[src/rtl/riscv_defines_pkg.sv]
// Shared constants and types for the store-tag propagation path.
package riscv_defines;

  localparam int unsigned TAG_WIDTH_DEFAULT = 1;

  typedef enum logic {
    TAG_IDLE = 1'b0,
    TAG_REQ  = 1'b1
  } tag_state_e;

endpackage

[src/rtl/riscv_tag_wfifo.sv]
// Generic power-of-two depth FIFO holding pending tag writes; head is read from registered storage.
module riscv_tag_wfifo #(
  parameter int unsigned WIDTH = 31,
  parameter int unsigned DEPTH = 2
) (
  input  logic                       clk,
  input  logic                       rst,
  input  logic                       push,
  input  logic                       pop,
  input  logic [WIDTH-1:0]           wdata,
  output logic [WIDTH-1:0]           rdata,
  output logic                       full,
  output logic                       empty,
  output logic [$clog2(DEPTH):0]     count
);

  localparam int unsigned PTR_W = $clog2(DEPTH);
  localparam int unsigned CNT_W = PTR_W + 1;

  logic [WIDTH-1:0] mem [DEPTH];
  logic [PTR_W-1:0] rd_ptr;
  logic [PTR_W-1:0] wr_ptr;
  logic             do_push;
  logic             do_pop;

  assign full    = (count == CNT_W'(DEPTH));
  assign empty   = (count == '0);
  assign do_push = push & ~full;
  assign do_pop  = pop & ~empty;
  assign rdata   = mem[rd_ptr];

  // Pointers wrap naturally because DEPTH is a power of two.
  always_ff @(posedge clk) begin
    if (rst) begin
      rd_ptr <= '0;
      wr_ptr <= '0;
      count  <= '0;
    end else begin
      if (do_push) wr_ptr <= wr_ptr + PTR_W'(1);
      if (do_pop)  rd_ptr <= rd_ptr + PTR_W'(1);
      count <= count + CNT_W'(do_push) - CNT_W'(do_pop);
    end
  end

  always_ff @(posedge clk) begin
    if (do_push) mem[wr_ptr] <= wdata;
  end

endmodule

[src/rtl/riscv_store_tag_unit.sv]
// EX-stage store-tag unit: merges operand tags under decoder enables, buffers the write,
// and issues it to tag memory over req/gnt while back-pressuring ID when full.
module riscv_store_tag_unit
  import riscv_defines::*;
#(
  parameter int unsigned ADDR_WIDTH = 32,
  parameter int unsigned TAG_WIDTH  = TAG_WIDTH_DEFAULT,
  parameter int unsigned DEPTH      = 2
) (
  input  logic                  clk,
  input  logic                  rst,
  input  logic                  id_valid_i,
  input  logic                  is_store_i,
  input  logic                  enable_a_i,
  input  logic                  enable_b_i,
  input  logic [TAG_WIDTH-1:0]  tag_rs1_i,
  input  logic [TAG_WIDTH-1:0]  tag_rs2_i,
  input  logic [ADDR_WIDTH-1:0] addr_i,
  input  logic                  flush_i,
  output logic                  ex_ready_o,
  output logic                  tag_req_o,
  input  logic                  tag_gnt_i,
  output logic [ADDR_WIDTH-1:0] tag_addr_o,
  output logic [TAG_WIDTH-1:0]  tag_wdata_o,
  output logic                  busy_o
);

  localparam int unsigned WORD_W  = ADDR_WIDTH - 2;
  localparam int unsigned ENTRY_W = WORD_W + TAG_WIDTH;
  localparam int unsigned CNT_W   = $clog2(DEPTH) + 1;

  tag_state_e           state;
  tag_state_e           state_next;
  logic                 push;
  logic                 pop;
  logic                 full;
  logic                 empty;
  logic [CNT_W-1:0]     count;
  logic [CNT_W-1:0]     count_next;
  logic [TAG_WIDTH-1:0] wdata;
  logic [ENTRY_W-1:0]   wentry;
  logic [ENTRY_W-1:0]   head;
  logic                 unused_addr_lsbs;

  assign unused_addr_lsbs = ^addr_i[1:0];

  // Both enables low still yields a zero tag, so every store clears any stale tag.
  assign wdata  = ({TAG_WIDTH{enable_a_i}} & tag_rs1_i) | ({TAG_WIDTH{enable_b_i}} & tag_rs2_i);
  assign wentry = {addr_i[ADDR_WIDTH-1:2], wdata};

  assign push = id_valid_i & is_store_i & ex_ready_o & ~flush_i;
  assign pop  = (state == TAG_REQ) & tag_gnt_i;

  riscv_tag_wfifo #(
    .WIDTH (ENTRY_W),
    .DEPTH (DEPTH)
  ) u_wfifo (
    .clk   (clk),
    .rst   (rst),
    .push  (push),
    .pop   (pop),
    .wdata (wentry),
    .rdata (head),
    .full  (full),
    .empty (empty),
    .count (count)
  );

  always_ff @(posedge clk) begin
    if (rst) state <= TAG_IDLE;
    else     state <= state_next;
  end

  // Request follows occupancy after this cycle's push/pop; no same-cycle bypass of a fresh push.
  always_comb begin
    state_next = state;
    count_next = count + CNT_W'(push) - CNT_W'(pop);
    case (state)
      TAG_IDLE: if (count_next != '0) state_next = TAG_REQ;
      TAG_REQ:  if (pop) state_next = (count_next != '0) ? TAG_REQ : TAG_IDLE;
      default:  state_next = TAG_IDLE;
    endcase
  end

  // All outputs decode registered state only; none depends on tag_gnt_i.
  assign ex_ready_o  = ~full;
  assign busy_o      = ~empty;
  assign tag_req_o   = (state == TAG_REQ);
  assign tag_addr_o  = tag_req_o ? {head[ENTRY_W-1:TAG_WIDTH], 2'b00} : '0;
  assign tag_wdata_o = tag_req_o ? head[TAG_WIDTH-1:0] : '0;

endmodule

[config.mk]
export PLATFORM = asap7
export DESIGN_NAME = riscv_store_tag_unit
export DESIGN_NICKNAME = d
export VERILOG_FILES = /design/src/rtl/riscv_defines_pkg.sv /design/src/rtl/riscv_tag_wfifo.sv /design/src/rtl/riscv_store_tag_unit.sv
export SDC_FILE = /design/constraint.sdc
export NUM_CORES = 1
export LEC_CHECK = 0
export ABC_AREA = 1
export BUFFER_PORTS_ARGS = -buffer_cell BUFx3_ASAP7_75t_R
export CAP_MARGIN = 20
export CELL_PAD_IN_SITES_DETAIL_PLACEMENT = 2
export CELL_PAD_IN_SITES_GLOBAL_PLACEMENT = 2
export CORE_MARGIN = 3
export CORE_UTILIZATION = 39
export CORNER = WC
export CTS_BUF_LIST = BUFx2_ASAP7_75t_R
export DETAILED_ROUTE_END_ITERATION = 8
export PLACE_DENSITY_LB_ADDON = 0.12
export SYNTH_ARGS = -nofsm -noshare
export SYNTH_HDL_FRONTEND = slang
export SYNTH_HIERARCHICAL = 1
export SYNTH_MINIMUM_KEEP_SIZE = 0
export SYNTH_SLANG_ARGS = --single-unit
[constraint.sdc]
# times in ps, capacitances in fF
create_clock -name clk -period 910 [get_ports clk]
set_input_delay 182 -clock clk [delete_from_list [all_inputs] [get_ports clk]]
set_output_delay 182 -clock clk [all_outputs]
set_load 0.5 [all_outputs]
==> results of run 1 <==
-- where the power goes --
group / switching, mW / internal [mW]
sequential: 0.00984 / 0.0962
clock: 0.0236 / 0.0103
combinational: 0.0193 / 0.0313
total: 0.0528 / 0.138
-- worst max-delay path: stages (launching register included) --
cell      delay, ps
DFFHQNx3        217
BUFx2           102
NOR2x1           29
AO21x1           37
AND2x2           31
BUFx3            28
-- placed cells by master (no fill, tap or decap), types with 2 or more instances in the layout --
cell      count
BUFx2        14
AND2x2       34
INVx1        39
BUFx3        73
NAND2x1      42
AO21x1       62
NAND3x1       2
OA21x2       33
INVx2         5
DFFHQNx1     66
AOI21x1       5
TIELOx1       2
AND3x1       33
BUFx5         2
NOR2x1       36
NOR2x2        2
OAI21x1       6
-- flip-flops by register name, summed over array words and instances (netlist names), named ones only --
signal,flops
tag_req_o,1
u_wfifo/count,2
u_wfifo/wr_ptr,1
u_wfifo/rd_ptr,1
u_wfifo/mem,62
-- layer usage --
metal / part of all wire [%] / vias up / global-route usage, % / wire, um
M6: 0 / 0 / 0 / 0
M3: 45 / 125 / 9.07 / 520
M2: 38 / 1767 / 8.95 / 437
M1: - / 1400 / - / -
M7: 0 / - / 0 / 0
M4: 11 / 57 / 3.25 / 128
M5: 6.0 / 0 / 2.35 / 69
-- kinds of logic after synthesis --
family          Yosys count  synth area share, %
flops                    68                 40.3
compound gates          109                 21.6
buf+inv                  73                 10.6
simple gates            151                 27.5
other cells               1               0.0888
-- worst max path at each step --
stage	cells after the start	from	endpoint	slack [ps]
finish	5	flop	tag_addr_o[2]	183
global route	5	flop	tag_addr_o[2]	145
detailed placement	9	flush_i	u_wfifo/mem[1][12]	271
CTS	5	flop	tag_addr_o[2]	173
global placement	9	flush_i	u_wfifo/mem[1][14]	278
floorplan	9	flush_i	u_wfifo/mem[1][10]	442
-- stage by stage --
step,hold WS (ps),cell area [um^2],power (mW)
global placement,96.8,55.3,0.160
global route,78.1,56.4,0.199
CTS,86.4,56.4,0.193
floorplan,94.8,49.3,0.150
detailed placement,96.9,55.3,0.161
finish,92.6,56.4,0.191
-- area by class of cell --
cell class | count | area, um^2
Fill cell | 837 | 64.3
Multi-Input combinational cell | 260 | 24.1
Sequential cell | 68 | 19.9
Timing Repair Buffer | 78 | 6.84
Tap cell | 80 | 2.33
Inverter | 43 | 2.07
Clock buffer | 11 | 0.802
Clock inverter | 4 | 0.233
Tie cell | 2 | 0.0875
==> impl_metrics.py, run 1 <==
metrics = {
    "outcome": {
        "outcome": "finished, final reports clean",
    },
    "cts": {
        "htree_levels": 3,
        "cts.path.max_buffers": 2,
        "cts.clk_slew.worst_paths_ps": 48,
        "post_cts_resized": 0,
        "cts_tree": "built",
        "cts_root_buf": "BUFx2",
        "clk_latency_ps": 95,
        "cts_setup_buffers": 0,
        "cts_sinks": 68,
        "postCtsHoldBufs": 0,
        "cts_buffers": 9,
    },
    "timing": {
        "maxSlewHeadroom_pct": 18.2,
        "period_needed_ps": 727,
        "tns_ps": 0,
        "rsz0062_at_grt": "false",
        "clock_skew_ps": 7.98,
        "worst_pin_slew_ps": 262,
        "slew_violations": 0,
        "clock.fmax_ghz": 1.38,
        "period_share_pct": 79.9,
        "hold_viol_final": 0,
        "fin_ws_ps": 183,
        "setup_viol": 0,
    },
    "route": {
        "ant_nets": 0,
        "num_vias": 3349,
        "via_per_inst": 6.13,
        "drt_first_pass_iters": 4,
        "wl_per_cell_um": 2.12,
        "finalWirelength_um": 1160,
        "drc_errors": 0,
        "dr.first_iter.drc_count": 42,
    },
    "placed_design": {
        "dp_hpwl_um": 838,
        "gp_congestion": 0.499,
        "portBuffers": 73,
        "dp_slack_ps": 271,
        "placed_cells": 531,
    },
    "floorplan": {
        "die-area_um2": 297,
        "coreArea_um2": 121,
        "num_rows": 40,
        "start_util_pct": 40.8,
        "dieHeight_um": 17.2,
        "ioPinCount": 78,
        "die_w_um": 17.2,
    },
    "critical_path": {
        "worstReg2RegStart": "u_wfifo/count[0]",
        "worstPathMaxFanout": 52,
        "endpoint_kind": "primary output",
        "worstSetupPathType": "flop to primary output",
        "critPathRequiredTime_ps": 728,
        "rr_endpoint": "u_wfifo/mem[1][22]",
        "cp.arrival_ps": 545,
        "crit_path_start_kind": "flop",
        "r2r_cells": 9,
        "regToRegSetupSlack_ps": 277,
    },
    "final_layout": {
        "drive_gt1_share_pct": 36.5,
        "num_antenna_cells": 0,
        "areaGrowthSynthToFinish_pct": 14.5,
        "finalNetCount": 504,
        "stdcell_count": 546,
        "postLayoutCoreUtil_pct": 46.7,
    },
    "yosys": {
        "ys_ff_latch": 68,
        "synth_area_per_cell_um2": 0.122,
        "synth_top_area_cell": "DFFHQNx1",
        "yosysMostFrequentCell": "DFFHQNx1",
        "synth.top_cells.by_count": "68 x DFFHQNx1, 62 x AO21x1, 42 x NAND2x1, 39 x INVx1, 36 x NOR2x1",
        "yosysWarnings": 33,
        "seq_area_frac_synth_pct": 40.3,
        "synth_flop_cell": "DFFHQNx1",
        "synthArstFlopShare_pct": 0,
        "synth_cell_types": 27,
        "netlist_instances": 402,
        "syn_area_um2": 49.2,
        "synth.top_cell.area_share_pct": 40.3,
        "synth.area.top_cells": "DFFHQNx1 40%, AO21x1 11%, NAND2x1 7.5%, OA21x2 6.8%, NOR2x1 6.4%",
    },
    "global_route": {
        "grt_overflow": 0,
        "grt.total_usage_pct": 4.80,
        "grt_max_degree": 53,
        "first_global_vias": 3496,
        "grt_pass1_wl_um": 1800,
    },
    "hold_path": {
        "min_to": "tag_req_o",
        "min_from": "rst",
        "hold_depth": 2,
        "hold_class": "primary input to flop",
    },
    "power": {
        "vdd_drop_max_mv": 1.33,
        "leakage_nw": 768,
        "power_density_mw_per_mm2": 3390,
    },
    "run": {
        "maxCapViolations": 0,
    },
}
Note: power is estimated with default switching activity, not from simulation.
==> inputs of run 2 (changes only) <==
Settings changed: CORE_UTILIZATION 39 to 32.
Clock period 910 ps to 630 ps, I/O delays scaled along.
==> run 2 against run 1 <==
  * Sequential share of layout area fell by 0.34 points
  * Worst setup slack worse by 140 ps
  * Power grew 44%
  * Clock skew is 0.71 ps higher
  * Combinational power increased by 47%
==> impl_metrics.py, run 2 (synthesized netlist as in run 1, its figures left out) <==
metrics = {
    "critical_path": {
        "worstSetupPathType": "flop to primary output",
        "endpoint_kind": "primary output",
        "cp.arrival_ps": 459,
        "critPathRequiredTime_ps": 504,
        "r2r_cells": 10,
        "worstPathMaxFanout": 25,
        "crit_path_start_kind": "flop",
    },
    "final_layout": {
        "drive_gt1_share_pct": 36.8,
        "top_register": "u_wfifo/mem",
        "finalNetCount": 507,
        "largest_reg_flops": 62,
        "design_area_um2": 56.9,
        "fillCellCount": 955,
        "largestRegisters": "u_wfifo/mem: 62 flops, u_wfifo/count: 2 flops",
        "num_antenna_cells": 0,
        "areaGrowthSynthToFinish_pct": 15.6,
        "layout_commonest_cell": "BUFx3",
        "final_cell_mix": "75 x BUFx3, 66 x DFFHQNx1, 62 x AO21x1",
    },
    "cts": {
        "htree_levels": 3,
        "cts_tree": "built",
        "cts.clk_slew.worst_paths_ps": 48,
        "clk_latency_ps": 98,
        "cts_buffers": 9,
        "post_cts_resized": 0,
        "cts.path.max_buffers": 2,
        "postCtsHoldBufs": 0,
        "cts_root_buf": "BUFx2",
        "cts_setup_buffers": 0,
        "cts_sinks": 68,
    },
    "power": {
        "vdd_drop_max_mv": 0.956,
        "p_sw_share_pct": 27.8,
        "combPwrFrac_pct": 27.3,
        "clock_power_share_pct": 17.5,
        "internal-power_uw": 198,
        "p_sw_uw": 76.5,
        "share_seq_of_total_power_pct": 55.2,
        "power_density_mw_per_mm2": 4840,
        "leakage_nw": 776,
    },
    "timing": {
        "hold_viol_final": 0,
        "hold_slack_ps": 38.2,
        "clock.fmax_ghz": 1.71,
        "tns_ps": 0,
        "setup_viol": 0,
        "fin_ws_ps": 44.6,
        "period_needed_ps": 585,
        "clock_skew_ps": 8.69,
        "rsz0062_at_grt": "false",
        "maxSlewHeadroom_pct": 40.0,
        "period_share_pct": 92.9,
        "worst_pin_slew_ps": 192,
        "slew_violations": 0,
    },
    "global_route": {
        "grt_pass1_wl_um": 1850,
        "grt_max_degree": 64,
        "grt.total_usage_pct": 4.32,
        "first_global_vias": 3534,
        "grt_overflow": 0,
    },
    "floorplan": {
        "die-area_um2": 339,
        "num_rows": 45,
        "dieHeight_um": 18.4,
        "start_util_pct": 32.8,
        "die_w_um": 18.4,
        "coreArea_um2": 150,
        "ioPinCount": 78,
    },
    "hold_path": {
        "hold_depth": 2,
        "hold_class": "primary input to flop",
    },
    "placed_design": {
        "dp_slack_ps": 94.6,
        "gp_congestion": 0.509,
        "dpl-instance-area_um2": 56.0,
        "dp_hpwl_um": 837,
        "portBuffers": 73,
    },
    "route": {
        "ant_nets": 0,
        "dr.first_iter.drc_count": 43,
        "wl_per_cell_um": 2.11,
        "drc_errors": 0,
        "finalWirelength_um": 1180,
        "drt_first_pass_iters": 4,
        "via_per_inst": 5.97,
        "num_vias": 3330,
    },
    "outcome": {
        "outcome": "finished, final reports clean",
    },
    "run": {
        "maxCapViolations": 0,
    },
}
[run 2: cell types whose count changed in the layout (fill, tap and decap cells not counted)]
cell,previous run,this run
INVx3,1,2
BUFx3,73,75
BUFx2,14,13
BUFx6f,0,1
INVx2,5,4
[run 2: power by group through the flow]
stage               combinational (mW)  sequential, mW  clock (mW)
detailed placement              0.0759           0.157           0
finish                          0.0751           0.152      0.0483
floorplan                       0.0609           0.155           0
CTS                             0.0765           0.152      0.0501
global route                    0.0804           0.154      0.0535
global placement                0.0749           0.156           0
[run 2: cell type report]
cell class / count / area, um^2 / share of cell area [%]
Timing Repair Buffer: 81 / 7.16 / 12.6
Clock buffer: 10 / 0.729 / 1.28
Tie cell: 2 / 0.0875 / 0.154
Multi-Input combinational cell: 260 / 24.1 / 42.4
Sequential cell: 68 / 19.9 / 34.9
Inverter: 43 / 2.07 / 3.64
Clock inverter: 4 / 0.248 / 0.435
Tap cell: 90 / 2.62 / 4.61
[run 2: path summary, 6_finish.rpt]
check                                        from            endpoint  slack [ps]
worst max-delay path                         flop       tag_addr_o[7]          45
worst max register to register   u_wfifo/count[0]  u_wfifo/mem[1][11]          85
worst min-delay path                          rst           tag_req_o          38
worst min register to register  u_wfifo/mem[0][3]   u_wfifo/mem[0][3]          97
[run 2: per-layer routing]
metal / wire, um / global-route usage [%] / vias up
M6: 0 / 0 / 0
M4: 121 / 3.04 / 49
M2: 475 / 8.42 / 1759
M7: 0 / 0 / -
M5: 68 / 2.00 / 0
M3: 512 / 7.86 / 117
M1: - / - / 1405
[run 2: worst max-delay path: stages, from the launching register on]
cell and delay, ps:
DFFHQNx3 146, BUFx5 82, NOR2x1 29, AO21x1 35, AND2x2 30, BUFx3 27
[run 2: per-stage QoR]
stage	cells	utilization, %	total power [mW]
final	558	37.9	0.275
after global routing	558	37.9	0.287
after CTS	558	37.9	0.279
after detailed placement	544	37.2	0.232
after global placement	544	37.2	0.231
after floorplan	403	-	0.216
==> inputs of run 3 (changes only) <==
Settings changed: CORE_UTILIZATION 32 to 39.
Clock period 630 ps to 684 ps, I/O delays scaled along.
==> run 3 against run 2 <==
  * Global-route usage up 0.42 points
  * Count of clock-buffer cells in the layout down 1
  * Sequential power down 8%
  * Clock power down 10%
  * Highest routed layer unchanged
==> impl_metrics.py, run 3 (synthesized netlist as in run 1, its figures left out) <==
metrics = {
    "outcome": {
        "outcome": "finished, final reports clean",
    },
    "floorplan": {
        "dieHeight_um": 17.2,
        "coreArea_um2": 121,
        "die-area_um2": 297,
        "num_rows": 40,
        "die_w_um": 17.2,
        "start_util_pct": 40.8,
        "ioPinCount": 78,
    },
    "final_layout": {
        "finalNetCount": 507,
        "num_antenna_cells": 0,
        "drive_gt1_share_pct": 36.8,
        "largest_reg_flops": 62,
        "final_cell_mix": "74 x BUFx3, 66 x DFFHQNx1, 62 x AO21x1",
        "areaGrowthSynthToFinish_pct": 14.9,
        "largestRegisters": "u_wfifo/mem: 62 flops, u_wfifo/count: 2 flops",
        "design_area_um2": 56.6,
        "layout_commonest_cell": "BUFx3",
        "top_register": "u_wfifo/mem",
    },
    "run": {
        "maxCapViolations": 0,
    },
    "critical_path": {
        "crit_path_start_kind": "flop",
        "worstReg2RegStart": "u_wfifo/count[0]",
        "worstPathMaxFanout": 32,
        "endpoint_kind": "primary output",
        "worstSetupPathType": "flop to primary output",
        "cp.arrival_ps": 489,
        "critPathRequiredTime_ps": 547,
    },
    "global_route": {
        "grt.total_usage_pct": 4.74,
        "grt_max_degree": 64,
        "grt_overflow": 0,
        "grt_pass1_wl_um": 1790,
        "first_global_vias": 3491,
    },
    "timing": {
        "slew_violations": 0,
        "clock_skew_ps": 7.51,
        "period_needed_ps": 626,
        "setup_viol": 0,
        "hold_viol_final": 0,
        "maxSlewHeadroom_pct": 39.7,
        "worst_pin_slew_ps": 193,
        "fin_ws_ps": 58.0,
        "tns_ps": 0,
        "rsz0062_at_grt": "false",
        "period_share_pct": 91.5,
        "clock.fmax_ghz": 1.60,
    },
    "cts": {
        "cts.path.max_buffers": 2,
        "clk_latency_ps": 96,
        "htree_levels": 3,
        "post_cts_resized": 0,
        "cts_setup_buffers": 0,
        "cts_tree": "built",
        "cts_sinks": 68,
        "cts.clk_slew.worst_paths_ps": 49,
        "cts_buffers": 9,
        "postCtsHoldBufs": 0,
        "cts_root_buf": "BUFx2",
    },
    "hold_path": {
        "hold_class": "primary input to flop",
        "min_from": "rst",
    },
    "placed_design": {
        "dpl-instance-area_um2": 55.6,
        "gp_congestion": 0.495,
        "portBuffers": 73,
        "dp_hpwl_um": 816,
        "dp_slack_ps": 137,
    },
    "power": {
        "vdd_drop_max_mv": 1.85,
        "leakage_nw": 774,
        "power_density_mw_per_mm2": 4460,
    },
    "route": {
        "top_layer_used": "M5",
        "dr.first_iter.drc_count": 61,
        "wl_m4_um": 120,
        "drc_errors": 0,
        "wl_m2_um": 447,
        "wl_m3_um": 479,
        "ant_nets": 0,
        "finalWirelength_um": 1130,
        "num_vias": 3337,
        "wl_per_cell_um": 2.06,
        "drt_first_pass_iters": 4,
        "via_per_inst": 6.09,
    },
}
[run 3: changes by cell type in the layout (fill, tap and decap cells not counted), sizes merged]
cell	delta
BUF	-1
INV	+1
[run 3: path summary, 6_finish.rpt]
kind	to	slack, ps	cells after the start
max	tag_addr_o[30]	58	5
min	tag_req_o	47	2
max reg2reg	u_wfifo/mem[1][29]	126	10
min reg2reg	u_wfifo/mem[0][27]	97	2
[run 3: critical path, stage by stage (launching register included)]
cell	delay, ps
DFFHQNx3	178
BUFx5	92
NOR2x1	24
AO21x1	35
AND2x2	31
BUFx3	28
[run 3: final cells by class]
class | instances | area, um^2
multi-input cells | 260 | 24.1
flip-flops and latches | 68 | 19.9
clock inverters | 5 | 0.306
tie cells | 2 | 0.0875
repair buffers | 81 | 7.12
inverters | 43 | 2.07
well taps | 80 | 2.33
fillers | 851 | 64.1
clock buffers | 9 | 0.656
[run 3: per-stage QoR]
stage | util (%) | instances | hold slack (ps) | total power [mW]
global placement | 46.1 | 534 | 96.6 | 0.213
CTS | 46.9 | 548 | 40.6 | 0.255
detailed placement | 46.1 | 534 | 97.1 | 0.214
global route | 46.9 | 548 | 35.3 | 0.264
floorplan | - | 403 | 94.8 | 0.199
finish | 46.9 | 548 | 46.9 | 0.252
[run 3: power by group]
part	switching [mW]	total, mW	leakage [nW]	internal (mW)
logic	0.0264	0.0687	550	0.0417
registers	0.0121	0.140	212	0.128
clock network	0.0314	0.0434	12.4	0.0121
total	0.0699	0.252	774	0.182
[run 3: per-layer routing]
metal  vias to the layer above  GRT usage, %
M7                           -             0
M6                           0             0
M5                           0          2.68
M4                          58          3.19
M3                         113          8.46
M2                        1761          9.11
M1                        1405             -
